## src/rtl/approx_mac_pkg.sv

```systemverilog
// rtl/approx_mac_pkg.sv - shared types and saturation helper for the approximate MAC pipeline
package approx_mac_pkg;

  typedef enum logic {MODE_EXACT, MODE_APPROX} mac_mode_e;

  typedef enum logic {OUT_EMPTY, OUT_FULL} out_state_e;

  // Widest accumulator sum the overflow helper accepts (ACC_W up to 64, plus carry).
  localparam int SAT_SUM_W = 65;

  // True when the sum does not fit in acc_w bits, i.e. the result must be clamped.
  function automatic logic sat_overflow(input logic [SAT_SUM_W-1:0] sum, input int acc_w);
    return |(sum >> acc_w);
  endfunction

endpackage

```

## src/rtl/approx_mult.sv

```systemverilog
// rtl/approx_mult.sv - combinational exact/approximate unsigned multiplier
module approx_mult
  import approx_mac_pkg::*;
#(
  parameter int WIDTH    = 4,
  parameter int APPROX_K = 2
) (
  input  logic [WIDTH-1:0]   a,
  input  logic [WIDTH-1:0]   b,
  input  logic               mode,
  output logic [2*WIDTH-1:0] p
);

  localparam int PW = 2 * WIDTH;

  logic [PW-1:0] hi_sum;
  logic [PW-1:0] lo_or;
  logic [PW-1:0] exact_p;

  // Partial-product array: high columns summed exactly, low columns OR-compressed with no carry out.
  always_comb begin
    hi_sum = '0;
    lo_or  = '0;
    for (int i = 0; i < WIDTH; i++) begin
      for (int j = 0; j < WIDTH; j++) begin
        if (i + j >= APPROX_K) begin
          hi_sum = hi_sum + (PW'(a[i] & b[j]) << (i + j));
        end else begin
          lo_or = lo_or | (PW'(a[i] & b[j]) << (i + j));
        end
      end
    end
    exact_p = PW'(a) * PW'(b);
  end

  // hi_sum has no bits below APPROX_K, so OR merges the two column groups.
  assign p = mode ? (hi_sum | lo_or) : exact_p;

endmodule

```

## src/rtl/approx_mac_pipe.sv

```systemverilog
// rtl/approx_mac_pipe.sv - pipelined saturating dot-product MAC with per-beat approximate mode
module approx_mac_pipe
  import approx_mac_pkg::*;
#(
  parameter int WIDTH    = 4,
  parameter int ACC_W    = 16,
  parameter int APPROX_K = 2
) (
  input  logic             clk,
  input  logic             rst,
  input  logic             in_valid,
  output logic             in_ready,
  input  logic [WIDTH-1:0] in_a,
  input  logic [WIDTH-1:0] in_b,
  input  logic             in_mode,
  input  logic             in_last,
  output logic             out_valid,
  input  logic             out_ready,
  output logic [ACC_W-1:0] out_data,
  output logic             out_ovf
);

  localparam int PW = 2 * WIDTH;

  logic             stall;
  logic             s1_valid, s1_last;
  mac_mode_e        s1_mode;
  logic [WIDTH-1:0] s1_a, s1_b;
  logic [PW-1:0]    mult_p;
  logic             s2_valid, s2_last;
  logic [PW-1:0]    s2_prod;
  logic [ACC_W-1:0] acc;
  logic             sticky;
  logic [ACC_W:0]   sum;
  logic             sum_ovf;
  logic [ACC_W-1:0] sum_sat;
  logic             load_last;
  out_state_e       state, state_nxt;

  // A held, unaccepted result freezes the whole pipe; nothing collapses into bubbles.
  assign stall     = out_valid & ~out_ready;
  assign in_ready  = ~stall;
  assign out_valid = (state == OUT_FULL);
  assign load_last = ~stall & s2_valid & s2_last;

  // Stage 1: capture the operand beat.
  always_ff @(posedge clk) begin
    if (rst) begin
      s1_valid <= 1'b0;
      s1_last  <= 1'b0;
      s1_mode  <= MODE_EXACT;
      s1_a     <= '0;
      s1_b     <= '0;
    end else if (!stall) begin
      s1_valid <= in_valid;
      if (in_valid) begin
        s1_last <= in_last;
        s1_mode <= mac_mode_e'(in_mode);
        s1_a    <= in_a;
        s1_b    <= in_b;
      end
    end
  end

  approx_mult #(
    .WIDTH    (WIDTH),
    .APPROX_K (APPROX_K)
  ) u_mult (
    .a    (s1_a),
    .b    (s1_b),
    .mode (s1_mode == MODE_APPROX),
    .p    (mult_p)
  );

  // Stage 2: register the product.
  always_ff @(posedge clk) begin
    if (rst) begin
      s2_valid <= 1'b0;
      s2_last  <= 1'b0;
      s2_prod  <= '0;
    end else if (!stall) begin
      s2_valid <= s1_valid;
      if (s1_valid) begin
        s2_last <= s1_last;
        s2_prod <= mult_p;
      end
    end
  end

  // Saturating add of the product into the running dot product.
  always_comb begin
    sum     = {1'b0, acc} + (ACC_W + 1)'(s2_prod);
    sum_ovf = sat_overflow(SAT_SUM_W'(sum), ACC_W);
    sum_sat = sum_ovf ? '1 : sum[ACC_W-1:0];
  end

  // Stage 3: accumulate; a last beat publishes the result and restarts the accumulator cleanly.
  always_ff @(posedge clk) begin
    if (rst) begin
      acc      <= '0;
      sticky   <= 1'b0;
      out_data <= '0;
      out_ovf  <= 1'b0;
    end else if (!stall && s2_valid) begin
      if (s2_last) begin
        out_data <= sum_sat;
        out_ovf  <= sticky | sum_ovf;
        acc      <= '0;
        sticky   <= 1'b0;
      end else begin
        acc      <= sum_sat;
        sticky   <= sticky | sum_ovf;
      end
    end
  end

  // Output holding register state.
  always_ff @(posedge clk) begin
    if (rst) begin
      state <= OUT_EMPTY;
    end else begin
      state <= state_nxt;
    end
  end

  // FULL drains on acceptance unless a new result lands in the same cycle.
  always_comb begin
    state_nxt = state;
    case (state)
      OUT_EMPTY: if (load_last) state_nxt = OUT_FULL;
      OUT_FULL:  if (!stall) state_nxt = load_last ? OUT_FULL : OUT_EMPTY;
      default:   state_nxt = OUT_EMPTY;
    endcase
  end

endmodule

```

## config.mk

```make
export PLATFORM = asap7
export DESIGN_NAME = approx_mac_pipe
export DESIGN_NICKNAME = d
export VERILOG_FILES = /design/src/rtl/approx_mac_pkg.sv /design/src/rtl/approx_mult.sv /design/src/rtl/approx_mac_pipe.sv
export SDC_FILE = /design/constraint.sdc
export NUM_CORES = 1
export LEC_CHECK = 0
export ABC_AREA = 1
export BUFFER_PORTS_ARGS = -buffer_cell BUFx2_ASAP7_75t_R
export CORE_MARGIN = 0.5
export CORE_UTILIZATION = 35
export CORNER = TC
export CTS_CLUSTER_DIAMETER = 10
export DETAILED_ROUTE_END_ITERATION = 10
export PLACE_DENSITY_LB_ADDON = 0.1
export SKIP_CTS_REPAIR_TIMING = 1
export SLEW_MARGIN = 20
export SYNTH_ARGS = -nofsm -noshare
export SYNTH_HDL_FRONTEND = slang
export SYNTH_HIERARCHICAL = 1
export SYNTH_MINIMUM_KEEP_SIZE = 0
export SYNTH_SLANG_ARGS = --single-unit
```

## constraint.sdc

```tcl
# times in ps, capacitances in fF
create_clock -name clk -period 940 [get_ports clk]
set_clock_uncertainty 5 [all_clocks]
set_input_delay 141 -clock clk [delete_from_list [all_inputs] [get_ports clk]]
set_output_delay 141 -clock clk [all_outputs]
set_load 1 [all_outputs]
```

==> results of run 1 <==
## final cells by class
| class | count | area (µm²) | share of cell area, % |
|---|---|---|---|
| well taps | 92 | 2.68 | 4.35 |
| clock buffers | 8 | 1.50 | 2.43 |
| inverters | 83 | 3.69 | 5.98 |
| repair buffers | 32 | 2.33 | 3.78 |
| multi-input cells | 321 | 35.2 | 57.0 |
| flip-flops and latches | 56 | 16.3 | 26.5 |
## metal layers
layer	part of all wire (%)	GRT usage (%)	vias up
M2	43	14.7	1974
M3	53	14.4	76
M1	-	-	1575
M7	0	0	-
M6	0	0	0
M5	1.6	1.54	0
M4	3.1	1.65	23
## worst max path at each step
stage	startpoint	end	slack, ps
after floorplan	s1_a[1]$_SDFFE_PP0P_	s2_prod[5]$_SDFFE_PP0P_	520
after global placement	out_ready	in_ready	431
after detailed placement	out_ready	in_ready	433
after CTS	out_ready	in_ready	433
after global routing	out_ready	in_ready	416
final	out_ready	in_ready	434
## layout by cell type (no fill, tap or decap), drive strengths merged
master / count
DFFHQN: 56
AO21: 26
AOI21: 37
OR4: 1
OAI21: 46
OA21: 2
OAI22: 6
INV: 83
OR3: 22
NAND3: 4
OR2: 1
AND2: 25
XOR2: 18
AO22: 8
NAND2: 48
BUF: 40
FA: 6
NOR2: 38
XNOR2: 5
AND3: 7
OA211: 21
## per-stage QoR
step / setup slack (ps) / cell area [µm²] / util (%)
finish: 434 / 61.7 / 39.3
global route: 416 / 61.7 / 39.3
CTS: 433 / 61.7 / 39.3
detailed placement: 433 / 60.2 / 38.4
global placement: 431 / 60.2 / 38.4
floorplan: 520 / 56.6 / -
## logic make-up after synthesis
group,Yosys count,share of synthesized area (%)
compound gates,146,29.3
simple gates,146,24.2
buf+inv,100,8.92
flops,56,28.9
xor+xnor,23,6.57
fa+ha+maj,6,2.17
## registers in the layout, indices dropped and copies added, names as in the netlist
signal     count
s2_valid       1
s2_prod        8
s2_last        1
out_data      16
acc           16
s1_mode        1
out_ovf        1
s1_a           4
s1_last        1
sticky         1
s1_valid       1
s1_b           4
out_valid      1
## critical path, delay by kind of cell
| kind | cells | cell delay [ps] |
|---|---|---|
| buffers and inverters | 3 | 139 |
| and+or+nand+nor | 1 | 73 |
## power breakdown
part | leakage (nW) | total [mW] | internal [mW] | switching, mW
clock network | 2.17 | 0.0565 | 0.0327 | 0.0237
logic | 41.2 | 0.0234 | 0.00995 | 0.0135
registers | 12.4 | 0.0741 | 0.0723 | 0.00172
==> results.sh, run 1 <==
export IMPL_slowest_delay_ps=81
export IMPL_yosysTopAreaCell="DFFHQNx1"
export IMPL_io_pins=33
export IMPL_fillerInstances=799
export IMPL_critPathRequiredTime_ps=794
export IMPL_holdPathEnd="out_data[14]$_SDFFE_PP0P_"
export IMPL_timing_rr_end="s2_prod[5]$_SDFFE_PP0P_"
export IMPL_wl_m4_um=30
export IMPL_drt_wl_total_um=980
export IMPL_clk_latency_ps=62
export IMPL_status="completed"
export IMPL_fmax_ghz=1.98
export IMPL_cts_inserted_buffers=5
export IMPL_drt_iter0_markers=36
export IMPL_synthCells=477
export IMPL_slew_violations=0
export IMPL_n_antenna_cell=0
export IMPL_period_share_pct=53.8
export IMPL_clk_pin_slew_ps=33
export IMPL_num_vias=3648
export IMPL_root_buffer="BUFx4"
export IMPL_finalSetupViolCount=0
export IMPL_htreeDepth=2
export IMPL_layout_cells_non_filler=592
export IMPL_dieArea_um2=188
export IMPL_ys_flop_type="DFFHQNx1"
export IMPL_post_route_drc_count=0
export IMPL_ys_warn_count=33
export IMPL_reg2reg_setup_slack_ps=467
export IMPL_async_reset_ff_share_pct=0
export IMPL_hold_path_class="reg -> reg"
export IMPL_die_width_um=13.7
export IMPL_power_uw=154
export IMPL_cts_sinks=56
export IMPL_r2r_cells=14
export IMPL_nets=519
export IMPL_yosysSeqAreaShare_pct=28.9
export IMPL_syn_area_um2=56.6
export IMPL_start_kind="primary input"
export IMPL_arrival_ps=360
export IMPL_gp_congestion=0.512
export IMPL_num_rows=46
export IMPL_cp_common_cell="BUFx2"
export IMPL_finalHoldWorstSlack_ps=45.5
export IMPL_synth_nets=497
export IMPL_timing_rr_start="s1_a[1]$_SDFFE_PP0P_"
export IMPL_synth_area_per_cell_um2=0.119
export IMPL_crit_path_cell_trace="BUFx2, NOR2x1, INVx1, BUFx2"
export IMPL_wl_m2_um=418
export IMPL_dieHeight_um=13.7
export IMPL_crit_type="in -> out"
export IMPL_start_util_pct=36.0
export IMPL_powerDensity_nw_per_um2=2500
export IMPL_crit_slowest_cell="INVx1"
export IMPL_slew_headroom_pct=47.5
export IMPL_synth_seq_cells=56
export IMPL_cts_tree="built"
export IMPL_coreArea_um2=157
export IMPL_drt_pre_antenna_iters=3
export IMPL_synthTopCellsByCount="81 x INVx1, 56 x DFFHQNx1, 46 x OAI21x1"
export IMPL_yosys_top_cells_area="DFFHQNx1 29%, OAI21x1 9.5%, AOI21x1 7.6%"
export IMPL_post_drt_wl_per_cell_um=1.66
export IMPL_ys_types=32
export IMPL_finalHoldViolCount=0
export IMPL_grt_pass1_vias=3558
export IMPL_grt_max_degree=25
export IMPL_fin_crit_ps=506
export IMPL_worstMarginPinSlew_ps=168
export IMPL_grt_pass1_wl_mm=1.67
export IMPL_synth_most_common_cell="INVx1"
export IMPL_ant_nets=0
export IMPL_grt_overflow=0
export IMPL_holdPathStages=1
export IMPL_clockBufferDepth=2
export IMPL_max_cap_viol_count=0
export IMPL_io_buffers=32
export IMPL_drive_above_1_share_pct=24.2
export IMPL_wl_m3_um=515
export IMPL_cp_max_fo=23
export IMPL_area_growth_pct=9.13
export IMPL_min_from="out_data[14]$_SDFFE_PP0P_"
export IMPL_timing_setup_tns_ps=0
export IMPL_synth_top_area_share_pct=28.9
export IMPL_rsz0062_at_grt="false"
export IMPL_ir_worst_vdd_v=0.000771
export IMPL_grtUsageTotal_pct=6.71
export IMPL_p_leak_nw=55.7
export IMPL_end_kind="output port"
export IMPL_place_inst=584
export IMPL_dpl_hpwl_um=789
export IMPL_viasPerCell=6.16
No activity file was read; power rests on OpenSTA's default activity.
==> run 2: changes to the inputs <==
--- a/config.mk
+++ b/config.mk
@@ -5,7 +5,7 @@
 export SDC_FILE = /design/constraint.sdc
 export NUM_CORES = 1
 export LEC_CHECK = 0
-export ABC_AREA = 1
+export ABC_AREA = 0
 export BUFFER_PORTS_ARGS = -buffer_cell BUFx2_ASAP7_75t_R
 export CORE_MARGIN = 0.5
 export CORE_UTILIZATION = 35
==> constraint.sdc (replaced) <==
# times in ps, capacitances in fF
create_clock -name clk -period 487 [get_ports clk]
set_clock_uncertainty 5 [all_clocks]
set_input_delay 73.05 -clock clk [delete_from_list [all_inputs] [get_ports clk]]
set_output_delay 73.05 -clock clk [all_outputs]
set_load 1 [all_outputs]
==> results.sh, run 2 <==
export IMPL_synth_seq_cells=56
export IMPL_drt_pre_antenna_iters=4
export IMPL_critPathRequiredTime_ps=539
export IMPL_synth_xor_xnor_area_share_pct=10.1
export IMPL_yosys_area_share_adder_pct=4.07
export IMPL_dieArea_um2=176
export IMPL_wl_m3_um=442
export IMPL_cp_common_cell="FAx1"
export IMPL_drt_wl_total_um=946
export IMPL_num_rows=45
export IMPL_synthSimpleGateAreaFrac_pct=20.6
export IMPL_largestRegisters="acc: 16 flops, out_data: 16 flops, s2_prod: 8 flops"
export IMPL_gp_congestion=0.518
export IMPL_synthCells=407
export IMPL_ys_flop_type="DFFHQNx1"
export IMPL_final_cell_mix="56 x DFFHQNx1, 49 x INVx1, 34 x AO21x1"
export IMPL_power_uw=250
export IMPL_syn_area_um2=52.7
export IMPL_synth_top_area_share_pct=31.0
export IMPL_drt_iter0_markers=60
export IMPL_slowest_delay_ps=101
export IMPL_clk_latency_ps=61
export IMPL_synth_area_per_cell_um2=0.130
export IMPL_dieHeight_um=13.3
export IMPL_maxUsedRoutingLayer="M5"
export IMPL_ys_types=43
export IMPL_grt_overflow=0
export IMPL_crit_type="reg -> reg"
export IMPL_async_reset_ff_share_pct=0
export IMPL_area_growth_pct=7.50
export IMPL_worstMarginPinSlew_ps=165
export IMPL_r2r_cells=10
export IMPL_fmax_ghz=2.14
export IMPL_grt_pass1_wl_mm=1.58
export IMPL_p_leak_nw=52.7
export IMPL_finalHoldViolCount=0
export IMPL_htreeDepth=2
export IMPL_grt_pass1_vias=3285
export IMPL_timing_setup_tns_ps=0
export IMPL_n_antenna_cell=0
export IMPL_synth_most_common_cell="DFFHQNx1"
export IMPL_synth_comb_area_leader="compound AO/OA/AOI/OAI gates"
export IMPL_period_share_pct=95.9
export IMPL_holdPathStages=2
export IMPL_end_kind="flip-flop"
export IMPL_crit_path_cell_trace="INVx1, NAND2x1, FAx1, FAx1, OR4x1, AND3x2, MAJx2, XNOR2x1, AO21x2, OA211x2"
export IMPL_crit_slowest_cell="FAx1"
export IMPL_cp_max_fo=5
export IMPL_critPathBufInv=1
export IMPL_layout_commonest_cell="DFFHQNx1"
export IMPL_coreArea_um2=148
export IMPL_nets=449
export IMPL_slew_violations=0
export IMPL_arrival_ps=519
export IMPL_wl_m2_um=439
export IMPL_rsz0062_at_grt="false"
export IMPL_die_width_um=13.3
export IMPL_cts_tree="built"
export IMPL_post_route_drc_count=0
export IMPL_io_pins=33
export IMPL_ir_worst_vdd_v=0.00117
export IMPL_hold_path_class="in -> reg"
export IMPL_yosysTopAreaCell="DFFHQNx1"
export IMPL_fin_crit_ps=467
export IMPL_synthTopCellsByCount="56 x DFFHQNx1, 49 x INVx1, 34 x AO21x1"
export IMPL_finalSetupViolCount=0
export IMPL_powerDensity_nw_per_um2=4410
export IMPL_root_buffer="BUFx4"
export IMPL_synth_compound_gate_area_share_pct=25.6
export IMPL_slew_headroom_pct=48.4
export IMPL_clk_pin_slew_ps=29
export IMPL_wl_m4_um=48
export IMPL_status="completed"
export IMPL_grtUsageTotal_pct=6.89
export IMPL_cpLargestDelayFamily="adder cells"
export IMPL_viasPerCell=6.63
export IMPL_start_kind="flip-flop"
export IMPL_ys_warn_count=33
export IMPL_max_cap_viol_count=0
export IMPL_dpl_hpwl_um=713
export IMPL_cp_depth=10
export IMPL_yosysSeqAreaShare_pct=31.0
export IMPL_ant_nets=0
export IMPL_post_drt_wl_per_cell_um=1.83
export IMPL_cts_inserted_buffers=5
export IMPL_io_buffers=32
export IMPL_yosys_top_cells_area="DFFHQNx1 31%, AO21x1 5.6%, OA211x2 4.9%"
export IMPL_synth_nets=427
export IMPL_cts_sinks=56
export IMPL_grt_max_degree=26
export IMPL_start_util_pct=35.5
export IMPL_drive_above_1_share_pct=37.6
export IMPL_num_vias=3432
export IMPL_clockBufferDepth=2
[run 2: final timing paths]
kind	endpoint	slack, ps	startpoint
max	s2_prod[5]$_SDFFE_PP0P_	20	s1_a[0]$_SDFFE_PP0P_
min	s1_b[2]$_SDFFE_PP0P_	35	in_b[2]
max reg2reg	s2_prod[5]$_SDFFE_PP0P_	20	s1_a[0]$_SDFFE_PP0P_
min reg2reg	out_data[10]$_SDFFE_PP0P_	46	out_data[10]$_SDFFE_PP0P_
[run 2: report_power, final]
group / leakage, nW / internal, mW / switching (mW)
Sequential: 12.4 / 0.140 / 0.00385
Combinational: 39.6 / 0.0211 / 0.0232
Clock: 0.674 / 0.0198 / 0.0423
[run 2: kinds of logic after synthesis]
family,Yosys count
buf+inv,75
xor+xnor,32
compound gates,117
fa+ha+maj,13
simple gates,114
flops,56
[run 2: per-layer routing]
metal,GRT usage (%),up-vias
M1,-,1394
M2,17.2,1911
M3,12.9,111
M4,2.10,16
M5,1.44,0
M6,0,0
M7,0,-
[run 2: metrics by stage]
| step | instance area [µm²] | instances | setup WS (ps) | hold slack, ps | util, % |
|---|---|---|---|---|---|
| global placement | 56.1 | 512 | 33.7 | 46.4 | 37.8 |
| detailed placement | 56.1 | 512 | 22.5 | 46.7 | 37.8 |
| CTS | 56.7 | 518 | 17.4 | 34.0 | 38.2 |
| floorplan | 52.7 | 407 | 39.2 | 45.2 | - |
| global route | 56.7 | 518 | 4.41 | 31.5 | 38.2 |
| finish | 56.7 | 518 | 20.0 | 35.4 | 38.2 |
[run 2: area by class of cell]
class	count	area (µm²)
sequential	56	16.3
clock inverter	1	0.0729
tap	90	2.62
inverter	49	2.14
multi-input combinational	276	31.9
timing repair buffer	41	3.12
clock buffer	5	0.510
fill	741	91.6
==> run 3: changes to the inputs <==
--- a/config.mk
+++ b/config.mk
@@ -12,7 +12,6 @@
 export CORNER = TC
 export CTS_CLUSTER_DIAMETER = 10
 export DETAILED_ROUTE_END_ITERATION = 10
-export PLACE_DENSITY_LB_ADDON = 0.1
 export SKIP_CTS_REPAIR_TIMING = 1
 export SLEW_MARGIN = 20
 export SYNTH_ARGS = -nofsm -noshare
==> results.sh, run 3 (synthesized netlist as in run 2, its figures left out) <==
export IMPL_status="completed"
export IMPL_viasPerCell=6.52
export IMPL_r2r_cells=10
export IMPL_setup_worst_path_end="s2_prod[5]$_SDFFE_PP0P_"
export IMPL_drt_iter0_markers=68
export IMPL_ir_worst_vdd_v=0.00155
export IMPL_dpl_hpwl_um=686
export IMPL_timing_rr_end="s2_prod[5]$_SDFFE_PP0P_"
export IMPL_critPathRequiredTime_ps=539
export IMPL_crit_type="reg -> reg"
export IMPL_htreeDepth=2
export IMPL_coreArea_um2=148
export IMPL_grtUsageTotal_pct=6.31
export IMPL_end_kind="flip-flop"
export IMPL_num_rows=45
export IMPL_dieArea_um2=176
export IMPL_crit_start="s1_b[0]$_SDFFE_PP0P_"
export IMPL_clockBufferDepth=2
export IMPL_timing_setup_tns_ps=0
export IMPL_switchingPower_uw=71.9
export IMPL_timing_rr_start="s1_b[0]$_SDFFE_PP0P_"
export IMPL_grt_pass1_vias=3202
export IMPL_dieHeight_um=13.3
export IMPL_p_leak_nw=53.3
export IMPL_root_buffer="BUFx4"
export IMPL_power_uw=275
export IMPL_post_route_drc_count=0
export IMPL_powerDensity_nw_per_um2=4820
export IMPL_finalHoldWorstSlack_ps=35.3
export IMPL_cp_depth=10
export IMPL_crit_slowest_cell="FAx1"
export IMPL_cts_inserted_buffers=5
export IMPL_placed_cell_area_um2=55.9
export IMPL_post_drt_wl_per_cell_um=1.69
export IMPL_wl_m2_um=375
export IMPL_arrival_ps=514
export IMPL_finalHoldViolCount=0
export IMPL_place_inst=510
export IMPL_n_antenna_cell=0
export IMPL_slowest_delay_ps=93
export IMPL_grt_pass1_wl_mm=1.47
export IMPL_reg2reg_setup_slack_ps=25
export IMPL_cp_common_cell="FAx1"
export IMPL_rsz0062_at_grt="false"
export IMPL_p_comb_share_pct=16.0
export IMPL_drt_pre_antenna_iters=2
export IMPL_layout_commonest_cell="DFFHQNx1"
export IMPL_maxUsedRoutingLayer="M5"
export IMPL_cp_max_fo=6
export IMPL_die_width_um=13.3
export IMPL_area_growth_pct=8.19
export IMPL_intPower_uw=203
export IMPL_pwr_share_clk_pct=31.9
export IMPL_max_cap_viol_count=0
export IMPL_drive_above_1_share_pct=37.6
export IMPL_start_util_pct=35.5
export IMPL_clk_pin_slew_ps=30
export IMPL_grt_overflow=0
export IMPL_grt_max_degree=27
export IMPL_start_kind="flip-flop"
export IMPL_share_seq_of_total_power_pct=52.2
export IMPL_fin_crit_ps=462
export IMPL_finalSetupViolCount=0
export IMPL_gp_congestion=0.521
export IMPL_layout_cells_non_filler=518
export IMPL_design_area_um2=57.0
export IMPL_cts_sinks=56
export IMPL_drt_wl_total_um=877
export IMPL_cts_tree="built"
export IMPL_period_share_pct=94.8
export IMPL_fmax_ghz=2.17
export IMPL_crit_path_cell_trace="INVx1, NAND2x1, FAx1, FAx1, OR4x1, AND3x2, MAJx2, XNOR2x1, AO21x2, OA211x2"
export IMPL_io_buffers=32
export IMPL_final_cell_mix="56 x DFFHQNx1, 49 x INVx1, 34 x AO21x1"
export IMPL_slew_violations=0
export IMPL_largestRegisters="acc: 16 flops, out_data: 16 flops, s2_prod: 8 flops"
export IMPL_worstMarginPinSlew_ps=164
export IMPL_io_pins=33
export IMPL_nets=447
export IMPL_wl_m3_um=447
export IMPL_critPathBufInv=1
export IMPL_wl_m4_um=44
export IMPL_clk_latency_ps=61
export IMPL_hold_path_class="in -> reg"
export IMPL_ant_nets=0
export IMPL_cpLargestDelayFamily="adder cells"
export IMPL_num_vias=3377
export IMPL_switching_share_pct=26.2
export IMPL_slew_headroom_pct=48.7
==> run 3: stage by stage <==
step	util [%]	worst slack, ps
6_report	38.5	25.2
2_1_floorplan	-	39.2
3_3_place_gp	37.7	25.8
3_5_place_dp	37.7	19.2
5_1_grt	38.5	7.38
4_1_cts	38.5	15.2
==> run 3: worst register-to-register path, stage delays in order (launching register included) <==
cell and delay [ps]:
DFFHQNx1 52, INVx1 26, NAND2x1 24, FAx1 85
FAx1 93, OR4x1 48, AND3x2 23, MAJx2 30
XNOR2x1 20, AO21x2 23, OA211x2 30
==> run 3: power by group through the flow <==
stage,registers (mW),clock network [mW],logic (mW)
floorplan,0.149,0,0.0398
global placement,0.149,0,0.0438
detailed placement,0.149,0,0.0441
CTS,0.143,0.0898,0.0442
global route,0.144,0.0932,0.0461
finish,0.143,0.0875,0.0438
==> run 3: worst min-delay path by stage <==
stage	slack, ps	depth (start not counted)	start	endpoint
4_1_cts	34	2	in_b[1]	s1_b[1]$_SDFFE_PP0P_
3_5_place_dp	47	1	out_data[5]$_SDFFE_PP0P_	out_data[5]$_SDFFE_PP0P_
2_1_floorplan	45	1	out_data[10]$_SDFFE_PP0P_	out_data[10]$_SDFFE_PP0P_
3_3_place_gp	46	1	out_data[15]$_SDFFE_PP0P_	out_data[15]$_SDFFE_PP0P_
5_1_grt	33	2	in_b[1]	s1_b[1]$_SDFFE_PP0P_
6_report	35	2	in_b[1]	s1_b[1]$_SDFFE_PP0P_
==> run 3: cell type report <==
cell class | count | area (µm²)
inverters | 49 | 2.14
multi-input cells | 276 | 31.9
clock inverters | 1 | 0.102
flip-flops and latches | 56 | 16.3
clock buffers | 7 | 1.02
fillers | 718 | 91.3
repair buffers | 39 | 2.95
well taps | 90 | 2.62
==> run 3: per-layer routing <==
metal	track usage (%)	up-vias
M5	1.25	0
M6	0	0
M1	-	1392
M7	0	-
M4	1.65	11
M3	13.0	108
M2	14.5	1866
